==> config.mk <==
export PLATFORM = asap7
export DESIGN_NAME = ows_frame_sender
export DESIGN_NICKNAME = d
export VERILOG_FILES = /design/src/rtl/ows_frame_sender.sv
export SDC_FILE = /design/constraint.sdc
export NUM_CORES = 1
export LEC_CHECK = 0
export BUFFER_PORTS_ARGS = -buffer_cell BUFx2_ASAP7_75t_R
export CELL_PAD_IN_SITES_DETAIL_PLACEMENT = 1
export CELL_PAD_IN_SITES_GLOBAL_PLACEMENT = 2
export CORE_ASPECT_RATIO = 1.2
export CORE_MARGIN = 2
export CORE_UTILIZATION = 35
export CORNER = BC
export CTS_BUF_LIST = BUFx4_ASAP7_75t_R
export CTS_CLUSTER_DIAMETER = 10
export CTS_CLUSTER_SIZE = 16
export DETAILED_ROUTE_END_ITERATION = 12
export GPL_ROUTABILITY_DRIVEN = 0
export MAX_ROUTING_LAYER = M5
export PLACE_DENSITY = 0.86
export SYNTH_ARGS = -nofsm -noshare
export SYNTH_HDL_FRONTEND = slang
export SYNTH_SLANG_ARGS = --single-unit
==> constraint.sdc <==
# times in ps, capacitances in fF
create_clock -name clk -period 190 [get_ports clk]
set_input_delay 19 -clock clk [delete_from_list [all_inputs] [get_ports clk]]
set_output_delay 19 -clock clk [all_outputs]
set_load 3 [all_outputs]
==> src/rtl/ows_frame_sender.sv <==
// Master-side 1-wire frame sequencer: reset/presence request followed by a
// byte-wise frame (ROM, UID, FUN, ADDR lo/hi, DATA) over a valid/ready handshake.
module ows_frame_sender #(
  parameter int unsigned           data_width   = 8,
  parameter logic [data_width-1:0] skip_rom_cmd = 8'hCC
) (
  input  logic                  clk,
  input  logic                  rst_n,
  input  logic                  start,
  input  logic                  abort,
  input  logic [data_width-1:0] rom_cmd,
  input  logic [63:0]           uid,
  input  logic [data_width-1:0] fun_cmd,
  input  logic [15:0]           address,
  input  logic [data_width-1:0] wr_data,
  output logic                  ow_rst_req,
  input  logic                  ow_rst_done,
  input  logic                  ow_presence,
  output logic [data_width-1:0] tx_byte,
  output logic                  tx_valid,
  input  logic                  tx_ready,
  output logic                  busy,
  output logic                  done,
  output logic                  no_presence,
  output logic [3:0]            byte_idx
);

  typedef enum logic [2:0] {
    IDLE, RST_REQ, RST_WAIT, LOAD, SEND, DONE, ERR
  } state_t;

  state_t                state_q, state_d;
  logic [data_width-1:0] rom_q, rom_d, fun_q, fun_d, wdat_q, wdat_d;
  logic [63:0]           uid_q, uid_d;
  logic [15:0]           addr_q, addr_d;
  logic [data_width-1:0] tx_byte_q, tx_byte_d;
  logic                  tx_valid_q, tx_valid_d;
  logic                  ow_rst_req_q, ow_rst_req_d;
  logic                  busy_q, busy_d;
  logic                  done_q, done_d;
  logic                  no_presence_q, no_presence_d;
  logic [3:0]            byte_idx_q, byte_idx_d;

  logic [data_width-1:0] field_sel;
  logic [3:0]            next_idx;
  logic [2:0]            uid_sel;

  // Field selected by the current frame index; SKIP ROM jumps from ROM straight to FUN.
  always_comb begin
    uid_sel = 3'(byte_idx_q - 4'd1);
    case (byte_idx_q)
      4'd0:                 field_sel = rom_q;
      4'd1, 4'd2, 4'd3, 4'd4,
      4'd5, 4'd6, 4'd7, 4'd8: field_sel = data_width'(uid_q[{uid_sel, 3'b000} +: 8]);
      4'd9:                 field_sel = fun_q;
      4'd10:                field_sel = data_width'(addr_q[7:0]);
      4'd11:                field_sel = data_width'(addr_q[15:8]);
      default:              field_sel = wdat_q;
    endcase
    next_idx = (byte_idx_q == 4'd0 && rom_q == skip_rom_cmd) ? 4'd9 : byte_idx_q + 4'd1;
  end

  always_comb begin
    state_d       = state_q;
    rom_d         = rom_q;
    uid_d         = uid_q;
    fun_d         = fun_q;
    addr_d        = addr_q;
    wdat_d        = wdat_q;
    tx_byte_d     = tx_byte_q;
    tx_valid_d    = tx_valid_q;
    byte_idx_d    = byte_idx_q;
    ow_rst_req_d  = 1'b0;
    done_d        = 1'b0;
    no_presence_d = 1'b0;

    case (state_q)
      IDLE: begin
        if (start && !abort) begin
          rom_d   = rom_cmd;
          uid_d   = uid;
          fun_d   = fun_cmd;
          addr_d  = address;
          wdat_d  = wr_data;
          state_d = RST_REQ;
        end
      end
      RST_REQ: begin
        ow_rst_req_d = 1'b1;
        state_d      = RST_WAIT;
      end
      RST_WAIT: begin
        if (ow_rst_done) begin
          if (ow_presence) begin
            byte_idx_d = 4'd0;
            state_d    = LOAD;
          end else begin
            state_d = ERR;
          end
        end
      end
      LOAD: begin
        tx_byte_d  = field_sel;
        tx_valid_d = 1'b1;
        state_d    = SEND;
      end
      SEND: begin
        if (tx_valid_q && tx_ready) begin
          tx_valid_d = 1'b0;
          if (byte_idx_q == 4'd12) begin
            state_d = DONE;
          end else begin
            byte_idx_d = next_idx;
            state_d    = LOAD;
          end
        end
      end
      DONE: begin
        done_d     = 1'b1;
        byte_idx_d = 4'd0;
        state_d    = IDLE;
      end
      ERR: begin
        no_presence_d = 1'b1;
        state_d       = IDLE;
      end
      default: state_d = IDLE;
    endcase

    // Abort overrides every state transition, including the completion pulses.
    if (abort && state_q != IDLE) begin
      state_d       = IDLE;
      tx_valid_d    = 1'b0;
      ow_rst_req_d  = 1'b0;
      byte_idx_d    = 4'd0;
      done_d        = 1'b0;
      no_presence_d = 1'b0;
    end

    busy_d = (state_d != IDLE);
  end

  always_ff @(posedge clk or negedge rst_n) begin
    if (!rst_n) begin
      state_q       <= IDLE;
      rom_q         <= '0;
      uid_q         <= '0;
      fun_q         <= '0;
      addr_q        <= '0;
      wdat_q        <= '0;
      tx_byte_q     <= '0;
      tx_valid_q    <= 1'b0;
      ow_rst_req_q  <= 1'b0;
      busy_q        <= 1'b0;
      done_q        <= 1'b0;
      no_presence_q <= 1'b0;
      byte_idx_q    <= '0;
    end else begin
      state_q       <= state_d;
      rom_q         <= rom_d;
      uid_q         <= uid_d;
      fun_q         <= fun_d;
      addr_q        <= addr_d;
      wdat_q        <= wdat_d;
      tx_byte_q     <= tx_byte_d;
      tx_valid_q    <= tx_valid_d;
      ow_rst_req_q  <= ow_rst_req_d;
      busy_q        <= busy_d;
      done_q        <= done_d;
      no_presence_q <= no_presence_d;
      byte_idx_q    <= byte_idx_d;
    end
  end

  assign ow_rst_req  = ow_rst_req_q;
  assign tx_byte     = tx_byte_q;
  assign tx_valid    = tx_valid_q;
  assign busy        = busy_q;
  assign done        = done_q;
  assign no_presence = no_presence_q;
  assign byte_idx    = byte_idx_q;

endmodule

# Word level (Yosys, flattened, before mapping)

Index checks and enable logic that the tools add are counted.

Shifts and indexed selects: 1
Muxes and demuxes: 24
Equality and inequality tests: 23
$add $sub $neg: 2
Reductions and logical operators: 15

Operator list:

| operator            | count |
|---|---|
| $shiftx 64x7->8     | 1 |
| $pmux 8 s5          | 1 |
| $mux 4              | 6 |
| $eq 4x4->1 const B  | 5 |
| $mux 3              | 6 |
| $eq 4x3->1 const B  | 4 |
| $pmux 3 s5          | 1 |
| $ne 3x3->1 const B  | 4 |
| $pmux 4 s3          | 1 |
| $eq 3x3->1 const B  | 3 |
| $reduce_bool 3->1   | 3 |
| $eq 4x2->1 const B  | 2 |
| $eq 8x8->1 const B  | 1 |
| $mux 1              | 8 |
| $reduce_or 8->1     | 1 |
| $eq 3x2->1 const B  | 2 |
| $reduce_and 5->1    | 1 |
| $add 4x1->4 const B | 1 |
| $eq 4x1->1 const B  | 1 |
| $logic_and 1x1->1   | 4 |
| $logic_not 4->1     | 1 |
| $reduce_and 2->1    | 2 |
| $reduce_bool 4->1   | 1 |
| $eq 3x1->1 const B  | 1 |
| 4 further kinds     | 4 |

Bits of input ports: 111
Logic and storage cells: 78
Bits in registers: 124

# Logic depth before layout (Yosys ltp)

Gate-level depths: netlist (run 1).

Depth after elaboration: 7
Depth in mapped cells: 8
Mapped depth without buffers: 5

# Worst setup path before layout (run 1)

No wires, ideal clock.

Kind: reg-to-reg
Start: register state_q[0]
End: register tx_byte_q[3], in the netlist tx_byte[3]
Slack: 7.6 ps
Required time: 175.3 ps
Cell stages (with the launch flop): 8
Clock period less this slack: 182.4 ps
Path buffers: 2
Arrival time: 167.7 ps
Path through: DFFASRHQNx1 -> BUFx3 -> INVx1 -> AND3x1 -> BUFx2 -> OA211x2 -> OAI21x1 -> OA31x2

Longest elaborated chain between the ends: 1

Ends and longest elaborated chain:

| what                   | RTL line | source |
|---|---|---|
| from (decl)            | 32       | `state_t state_q, state_d;` |
| from (signal assigned) | 159      | `state_q <= state_d;` |
| $eq 3x2->1             | 77       | `case (state_q)` |
| to (signal assigned)   | 165      | `tx_byte_q <= tx_byte_d;` |
| to (decl)              | 36       | `logic [data_width-1:0] tx_byte_q, tx_byte_d;` |

No other way between the ends.
A chain may end at the register's enable or synchronous reset.

# Worst setup path in the final report (run 1)

Start: register byte_idx_q[1], in the netlist byte_idx[1]
End: register tx_byte_q[7], in the netlist tx_byte[7]

Longest elaborated chain between the ends: 3
Elaborated cells between the ends (all ways): 16
Classes of those cells: 1 x add/sub; 11 x eq/ne; 1 x shift; 1 x mux; 2 x reduce/logical

Ends and longest elaborated chain:

| what                                               | RTL line | source |
|---|---|---|
| from (decl)                                        | 42       | `logic [3:0] byte_idx_q, byte_idx_d;` |
| from (signal assigned)                             | 171      | `byte_idx_q <= byte_idx_d;` |
| $sub 3x1->3, or another cell as far along          | 50       | `uid_sel = 3'(byte_idx_q - 4'd1);` |
| $shiftx 64x7->8 or $reduce_or 8->1 (tied branches) | 54, 51   |  |
| $pmux 8 s5 (*)                                     | 51       | `case (byte_idx_q)` |

Mark *: on every way between the ends. The rest lies on a longest branch, timed or not.

==> impl_metrics.yaml, run 1 <==
detailed_routing:
  wl_um: 3162
  dr.pass1.iters: 4
  drt_iter0_drc: 283
  ant_nets: 0
  vias_per_cell: 6.288
  drcViolationCount: 0
  num_vias: 8551
  wl_per_cell_um: 2.325
synth:
  synth_async_sr_flop_share_pct: 100.0
  synth_xor_xnor_area_share_pct: 0.3365
  syn_inst: 652
  yosysMostFrequentCell: "DFFASRHQNx1"
  synthTopCellsByCount: "124 x DFFASRHQNx1, 116 x AO21x1, 72 x NOR2x1"
  synth_top_cell_by_area: "DFFASRHQNx1"
  syn_area_um2: 95.32
  synth-simple-area-share_pct: 20.02
  synthTopCellsByArea: "DFFASRHQNx1 49%, AO21x1 11%, NOR2x1 6.6%"
  yosysSeqAreaShare_pct: 49.31
  yosys_most_used_dff: "DFFASRHQNx1"
  synth_top_area_share_pct: 49.31
  synth_comb_area_leader: "compound AO/OA/AOI/OAI gates"
  syn_area_per_cell_um2: 0.1462
  synth_fa_ha_area_share_pct: 0
  yosys_warnings: 1
  synth-compound-area-share_pct: 22.36
  synthDistinctLibCells: 36
  synth-seq-cells: 124
timing:
  finalSetupViolCount: 3
  finalCritPeriodShare_pct: 100.7
  finalClockSkew_ps: 4.341
  hold_viol_final: 0
  relSlewSlack_pct: 65.32
  fin_ws_ps: -1.354
  tightest_slew_ps: 111.0
  rsz0062_at_grt: "true"
  max_freq_mhz: 5226
  setup-tns-final_ps: -3.330
  maxSlewViolCount: 0
  finalCriticalPeriod_ps: 191.4
setup_path:
  reg2reg_to: "tx_byte[7]"
  end_kind: "flop"
  path_class: "reg2reg"
  critPathArrivalTime_ps: 234
  rr_startpoint: "byte_idx[1]"
  r2r_setup_slack_ps: -1
  startpoint_type: "flop"
  cp.required_ps: 232
  crit_fanout: 5
  reg2regPathDepth: 7
clock_tree:
  clock_latency_ps: 57
  htree_num_levels: 4
  cts_root_buffer: "BUFx4"
  cts_buffers: 17
  cts_tree: "done"
  clock-sinks: 124
  clock_path_buffers: 2
  clkSlewWorstSetupHoldPaths_ps: 18
global_route:
  grt_pass1_vias: 7861
  grt_pass1_wl_um: 4319
  overflow: 0
  track_usage_pct: 10.71
  grt_max_degree: 42
floorplan:
  initial_utilization_pct: 35.63
  core_um2: 267.5
  die-area_um2: 420.9
  pin_count: 128
  row_count: 66
  die_x_um: 19.07
  die_height_um: 22.08
hold_path:
  hold_path_class: "in2async"
job:
  maxCapViolCount: 0
pwr:
  cellPowerDensity_nw_per_um2: 33060
  leakage_nw: 75.52
  vdd_drop_max_mv: 7.838
placed_design:
  portBuffers: 127
  dpl.hpwl_um: 1958
  dp_slack_ps: -1.343
  dp_cells: 1024
  dpl_cell_area_um2: 113.4
final_layout:
  finish.instance_area_um2: 140.6
  antennaDiodeCount: 0
  n_fill_cell: 1958
  area_delta_synth_final_pct: 47.49
  finalNetCount: 1326
  final_cell_count_no_fill: 1360
  final_util_pct: 52.56
  drive_gt1_share_pct: 51.95
outcome:
  status: "finished with violations"
  violations: "negative setup slack"
## worst max-delay path: stages (launching register included)
cell and delay, ps:
DFFASRHQNx1 48, BUFx3 21, AND4x1 28, BUFx3 18, NAND2x1 6, OA211x2 26
OAI21x1 8, OA31x2 21
## timing repair
action                                 in CTS  in global routing
endpoints found under the hold margin     139                 64
setup buffers                               9                  4
resized for setup                           6                 29
pin swaps                                   0                  8
gates cloned                                0                  1
setup endpoints to repair                  31                 81
hold buffers                              214                 76
## report_power, final
group	switching, mW	internal [mW]
registers	0.371	1.63
clock network	0.425	0.269
logic	0.862	1.09
## cells in the final DEF, fill, tap and decap left out, types with 21 or more instances in the layout
master / netlist / layout
NOR2x1: 72 / 72
OA21x2: 21 / 21
AND2x2: 49 / 47
DFFASRHQNx1: 124 / 124
OA211x2: 31 / 31
BUFx3: 23 / 32
INVx1: 49 / 48
AO21x1: 116 / 116
BUFx2: 16 / 414
TIEHIx1: 1 / 124
NAND2x1: 36 / 32
## logic make-up after synthesis
family | Yosys count
XOR/XNOR | 2
buffers and inverters | 105
other | 1
AO/OA/AOI/OAI | 206
flip-flops | 124
AND/OR/NAND/NOR | 214
## per-stage QoR
| step | hold slack [ps] | power (mW) |
|---|---|---|
| after floorplan | 2.097 | 3.326 |
| after global placement | 33.17 | 3.619 |
| after detailed placement | 33.99 | 3.635 |
| after CTS | -16.48 | 4.502 |
| after global routing | 1.896 | 4.784 |
| final | 2.773 | 4.648 |
## per-layer routing
layer  GRT usage (%)  wire (µm)
M6                 -          0
M7                 -          0
M2             16.63       1068
M3             17.28       1651
M5             3.381        161
M4             2.789        281
## final cells by class
| type | count | area [µm²] | share of cell area, % |
|---|---|---|---|
| flip-flops and latches | 124 | 47.01 | 33.43 |
| multi-input cells | 422 | 41.25 | 29.34 |
| clock inverters | 14 | 1.196 | 0.8504 |
| repair buffers | 471 | 37.51 | 26.68 |
| clock buffers | 18 | 1.837 | 1.307 |
| tie cells | 124 | 5.424 | 3.858 |
| well taps | 132 | 3.849 | 2.738 |
| inverters | 55 | 2.522 | 1.794 |
## registers in the layout (all words and copies together), names as in the netlist
register	count
uid_q	64
addr_q	16
fun_q	8
rom_q	8
tx_byte	8
wdat_q	8
byte_idx	4
state_q	3
busy	1
done	1
no_presence	1
ow_rst_req	1
tx_valid	1
## worst max-delay path by stage
| stage | cells past startpoint | startpoint | to | slack (ps) |
|---|---|---|---|---|
| finish | 7 | byte_idx[1] | tx_byte[7] | -1 |
| detailed placement | 6 | byte_idx[0] | tx_byte[2] | -1 |
| floorplan | 7 | state_q[0] | tx_byte[3] | 8 |
| global placement | 6 | state_q[1] | uid_q[49] | 1 |
| CTS | 6 | state_q[1] | addr_q[9] | 0.2 |
| global route | 7 | byte_idx[1] | tx_byte[7] | -4 |
Power figures use the tool's default switching activity.
==> inputs of run 2 (changes only) <==
RECOVER_POWER = 50   (was not set)
==> impl_metrics.yaml, run 2 (same netlist as run 1, synthesis figures left out) <==
global_route:
  m2_usage_pct: 16.63
  grt_pass1_wl_um: 4319
  m4_usage_pct: 2.789
  grt.busiest_layer: "M3"
  grt_max_degree: 42
  track_usage_pct: 10.71
  grt_util_m3_pct: 17.28
  grt_pass1_vias: 7861
  overflow: 0
timing:
  finalCritPeriodShare_pct: 100.7
  finalCriticalPeriod_ps: 191.4
  fin_ws_ps: -1.387
  tightest_slew_ps: 111.9
  finalClockSkew_ps: 4.349
  rsz0062_at_grt: "true"
  relSlewSlack_pct: 65.04
  finalSetupViolCount: 3
  max_freq_mhz: 5225
  maxSlewViolCount: 0
  hold_viol_final: 0
detailed_routing:
  wl_um: 3160
  num_vias: 8529
  ant_nets: 0
  drcViolationCount: 0
  drt_iter0_drc: 271
  wl_per_cell_um: 2.324
  dr.pass1.iters: 4
  vias_per_cell: 6.271
placed_design:
  dpl.hpwl_um: 1958
  dpl_cell_area_um2: 113.4
  dp_cells: 1024
  portBuffers: 127
floorplan:
  die-area_um2: 420.9
  row_count: 66
  pin_count: 128
  core_um2: 267.5
  die_x_um: 19.07
  die_height_um: 22.08
  initial_utilization_pct: 35.63
clock_tree:
  clkSlewWorstSetupHoldPaths_ps: 18
  clock-sinks: 124
  cts_root_buffer: "BUFx4"
  htree_num_levels: 4
  clock_latency_ps: 57
  cts_buffers: 17
  cts_tree: "done"
  clock_path_buffers: 2
setup_path:
  cp.required_ps: 232
  critPathArrivalTime_ps: 234
  crit_fanout: 7
  r2r_setup_slack_ps: -1
  reg2regPathDepth: 5
  path_class: "reg2reg"
  rr_startpoint: "state_q[2]"
  end_kind: "flop"
  startpoint_type: "flop"
  reg2reg_to: "byte_idx[0]"
final_layout:
  top_register: "uid_q"
  drive_gt1_share_pct: 51.95
  area_delta_synth_final_pct: 47.22
  antennaDiodeCount: 0
  n_fill_cell: 1961
  final_common_cell: "BUFx2"
  finalNetCount: 1326
  layout_common_cells: "420 x BUFx2, 124 x DFFASRHQNx1, 124 x TIEHIx1"
  multi_input_area_um2: 41.25
  reg_top3: "uid_q: 64 flops, addr_q: 16 flops"
  finish.instance_area_um2: 140.3
  largest_register_ffs: 64
  final_cell_count_no_fill: 1360
  ff_latch_area_um2: 47.01
hold_path:
  holdPathEnd: "tx_valid"
  hold_path_class: "in2reg"
  worstHoldStart: "tx_ready"
  min_path_cells: 5
pwr:
  cellPowerDensity_nw_per_um2: 33090
  finalPower_mw: 4.644
  leakage_nw: 75.20
  vdd_drop_max_mv: 7.837
job:
  maxCapViolCount: 0
outcome:
  violations: "negative setup slack"
  status: "finished with violations"
-- run 2: cell types whose count changed in the layout (fill, tap and decap cells not counted) --
cell	previous run	this run
BUFx2	414	420
BUFx3	32	29
BUFx6f	15	12
-- run 2: per-stage QoR --
stage	setup TNS [ps]	setup WS [ps]	utilization, %	hold WS [ps]
after CTS	0	0.2158	49.74	-16.48
after global routing	-28.35	-4.430	52.46	2.848
after global placement	0	1.071	42.39	33.17
after detailed placement	-1.343	-1.343	42.39	33.99
final	-3.170	-1.387	52.46	6.205
after floorplan	0	7.557	-	2.097
-- run 2: worst max path at each step --
stage,startpoint,to,slack [ps],cells past startpoint
floorplan,state_q[0],tx_byte[3],8,7
global placement,state_q[1],uid_q[49],1,6
detailed placement,byte_idx[0],tx_byte[2],-1,6
CTS,state_q[1],addr_q[9],0.2,6
global route,byte_idx[1],tx_byte[7],-4,7
finish,state_q[2],byte_idx[0],-1,5
-- run 2: worst max-delay path, stage by stage (launching register included) --
cell         delay (ps)
DFFASRHQNx1          55
BUFx3                23
AND5x1               36
OA21x2               23
AND4x1               24
AO21x1               14
-- run 2: what timing repair did --
item                                    in CTS  in global routing
cloned                                       0                  1
endpoints found under the hold margin      139                 64
pin swaps                                    0                  8
setup buffers                                9                  4
gates resized for setup                      6                 29
endpoints found under the setup margin      31                 81
hold buffers                               214                 76
-- run 2: area by class of cell --
type / instances / area share (%)
tie: 124 / 3.865
clock inverter: 14 / 0.8519
sequential: 124 / 33.50
timing repair buffer: 471 / 26.55
clock buffer: 18 / 1.309
inverter: 55 / 1.797
multi-input combinational: 422 / 29.39
tap: 132 / 2.743
-- run 2: power by group --
part           internal (mW)  switching (mW)  total [mW]
clock network          0.269           0.424       0.693
registers               1.63           0.371        2.00
logic                   1.09           0.861        1.95
-- run 2: metal layers --
metal / wire length (µm) / vias up
M1: - / 3199
M2: 1072 / 4743
M3: 1652 / 486
M4: 274 / 101
M5: 161 / 0
M6: 0 / 0
M7: 0 / -
==> inputs of run 3 (changes only) <==
ABC_AREA = 1   (was not set)
CORE_ASPECT_RATIO = 1.4   (was 1.2)
==> impl_metrics.yaml, run 3 <==
timing:
  hold_viol_final: 0
  max_freq_mhz: 5276
  finalSetupViolCount: 0
  finalCriticalPeriod_ps: 189.5
  finalCritPeriodShare_pct: 99.75
  rsz0062_at_grt: "true"
  tightest_slew_ps: 110.2
  finalClockSkew_ps: 4.637
  relSlewSlack_pct: 65.55
  maxSlewViolCount: 0
pwr:
  leakage_nw: 75.28
  cellPowerDensity_nw_per_um2: 35760
  finalPower_mw: 5.198
  vdd_drop_max_mv: 7.843
detailed_routing:
  num_vias: 8487
  ant_nets: 0
  vias_per_cell: 5.956
  wl_um: 2935
  drt_iter0_drc: 169
  drcViolationCount: 0
  dr.pass1.iters: 3
  wl_per_cell_um: 2.060
synth:
  synth_top_area_share_pct: 46.75
  syn_area_um2: 100.5
  synthTopCellsByArea: "DFFASRHQNx1 47%, NAND2x1 8.3%, NOR2x1 5.9%"
  synth-seq-cells: 124
  yosysMostFrequentCell: "DFFASRHQNx1"
  synth_async_sr_flop_share_pct: 100.0
  yosys_warnings: 1
  synth_top_cell_by_area: "DFFASRHQNx1"
  syn_area_per_cell_um2: 0.1420
  syn_inst: 708
  synthDistinctLibCells: 25
  yosysSeqAreaShare_pct: 46.75
  synthTopCellsByCount: "124 x DFFASRHQNx1, 95 x NAND2x1, 80 x INVx1"
  yosys_most_used_dff: "DFFASRHQNx1"
final_layout:
  largest_register_ffs: 64
  final_common_cell: "BUFx2"
  layout_common_cells: "402 x BUFx2, 124 x DFFASRHQNx1, 124 x TIEHIx1"
  multi_input_area_um2: 46.70
  reg_top3: "uid_q: 64 flops, addr_q: 16 flops"
  drive_gt1_share_pct: 45.11
  area_delta_synth_final_pct: 44.58
  finalNetCount: 1379
  antennaDiodeCount: 0
  ff_latch_area_um2: 47.01
  n_fill_cell: 2052
  top_register: "uid_q"
  final_util_pct: 51.73
setup_path:
  cp-endpoint: "wdat_q[6]"
  path_class: "reg2reg"
  startpoint: "state_q[0]"
  crit_fanout: 21
  startpoint_type: "flop"
  cp.required_ps: 232
  rr_startpoint: "state_q[0]"
  end_kind: "flop"
  critPathArrivalTime_ps: 231
  reg2regPathDepth: 6
  r2r_setup_slack_ps: 0.5
  reg2reg_to: "wdat_q[6]"
clock_tree:
  clkSlewWorstSetupHoldPaths_ps: 16
  htree_num_levels: 4
  clock-sinks: 124
  clock_path_buffers: 2
  cts_tree: "done"
  clock_latency_ps: 57
  cts_buffers: 17
  cts_root_buffer: "BUFx4"
floorplan:
  die-area_um2: 440.8
  pin_count: 128
  core_um2: 281.0
  initial_utilization_pct: 35.78
  row_count: 73
  die_height_um: 24.05
  die_x_um: 18.32
global_route:
  grt_pass1_wl_um: 4398
  grt_max_degree: 33
  grt_pass1_vias: 8263
  track_usage_pct: 10.18
  overflow: 0
placed_design:
  portBuffers: 127
  dpl.hpwl_um: 2074
outcome:
  status: "completed"
hold_path:
  hold_path_class: "in2reg"
job:
  maxCapViolCount: 0
[run 3: changes by cell type after synthesis, sizes merged, moves of 12 or more]
| cell | change |
|---|---|
| AO21 | -62 |
| OA211 | -31 |
| AOI21 | +23 |
| AND3 | +57 |
| NAND2 | +61 |
| OA21 | +30 |
| AOI22 | +17 |
| NAND3 | +12 |
| AND2 | -34 |
| INV | +31 |
| OR3 | -20 |
| NOR3 | +18 |
[run 3: final cells by class]
class	instances	share of cell area [%]
Sequential cell	124	32.34
Multi-Input combinational cell	457	32.13
Timing Repair Buffer	458	24.31
Tie cell	124	3.731
Tap cell	146	2.929
Inverter	86	2.738
Clock buffer	19	1.334
Clock inverter	11	0.4915
[run 3: worst min path at each step]
stage | endpoint | from | slack [ps] | cells past startpoint
after floorplan | addr_q[0] | rst_n | 2 | 0
after global placement | uid_q[27] | rst_n | 30 | 1
after detailed placement | uid_q[27] | rst_n | 31 | 1
after CTS | uid_q[43] | uid[43] | -3 | 4
after global routing | fun_q[3] | fun_cmd[3] | 4 | 5
final | fun_q[3] | fun_cmd[3] | 7 | 5
[run 3: layer usage]
metal | track usage (%) | vias up | wire (µm)
M7 | - | - | 0
M6 | - | 0 | 0
M5 | 2.886 | 0 | 140
M4 | 2.999 | 89 | 230
M3 | 16.64 | 346 | 1525
M2 | 15.47 | 4755 | 1039
M1 | - | 3297 | -
[run 3: cells by family after synthesis]
family / share of synthesized area [%]
and+or+nand+nor: 26.57
AOI/OAI and AO/OA: 18.84
buffers and inverters: 7.164
DFF: 46.75
xor gates and xnor gates: 0.6381
other: 0.04350
[run 3: per-stage QoR]
stage	TNS (ps)	std cells	worst slack (ps)	hold slack (ps)	instance area, µm²
2_1_floorplan	0	831	1.728	2.097	105.9
3_3_place_gp	0	1112	2.489	29.97	121.3
3_5_place_dp	0	1112	2.825	30.59	121.3
4_1_cts	0	1372	0.7505	-3.368	140.9
5_1_grt	-41.64	1425	-4.506	4.296	145.4
6_report	0	1425	0.4712	7.233	145.4
[run 3: power breakdown]
part / total (mW) / switching (mW) / internal, mW / leakage [nW]
Clock: 0.627 / 0.368 / 0.259 / 1.89
Sequential: 1.96 / 0.326 / 1.63 / 14.5
Combinational: 2.61 / 1.42 / 1.19 / 58.9
[run 3: repair_timing]
action | 4_1_cts | 5_1_grt
pin swaps | 0 | 18
setup endpoints to repair | 9 | 67
hold buffers | 229 | 41
endpoints found under the hold margin | 137 | 41
setup buffers | 1 | 12
gates resized for setup | 3 | 17
[run 3: critical path: stages, from the launching register on]
cell,delay [ps]
DFFASRHQNx1,55
NAND2x2,19
NOR2x2,16
NAND2x2,19
BUFx6f,19
BUFx12f,18
OA21x2,19
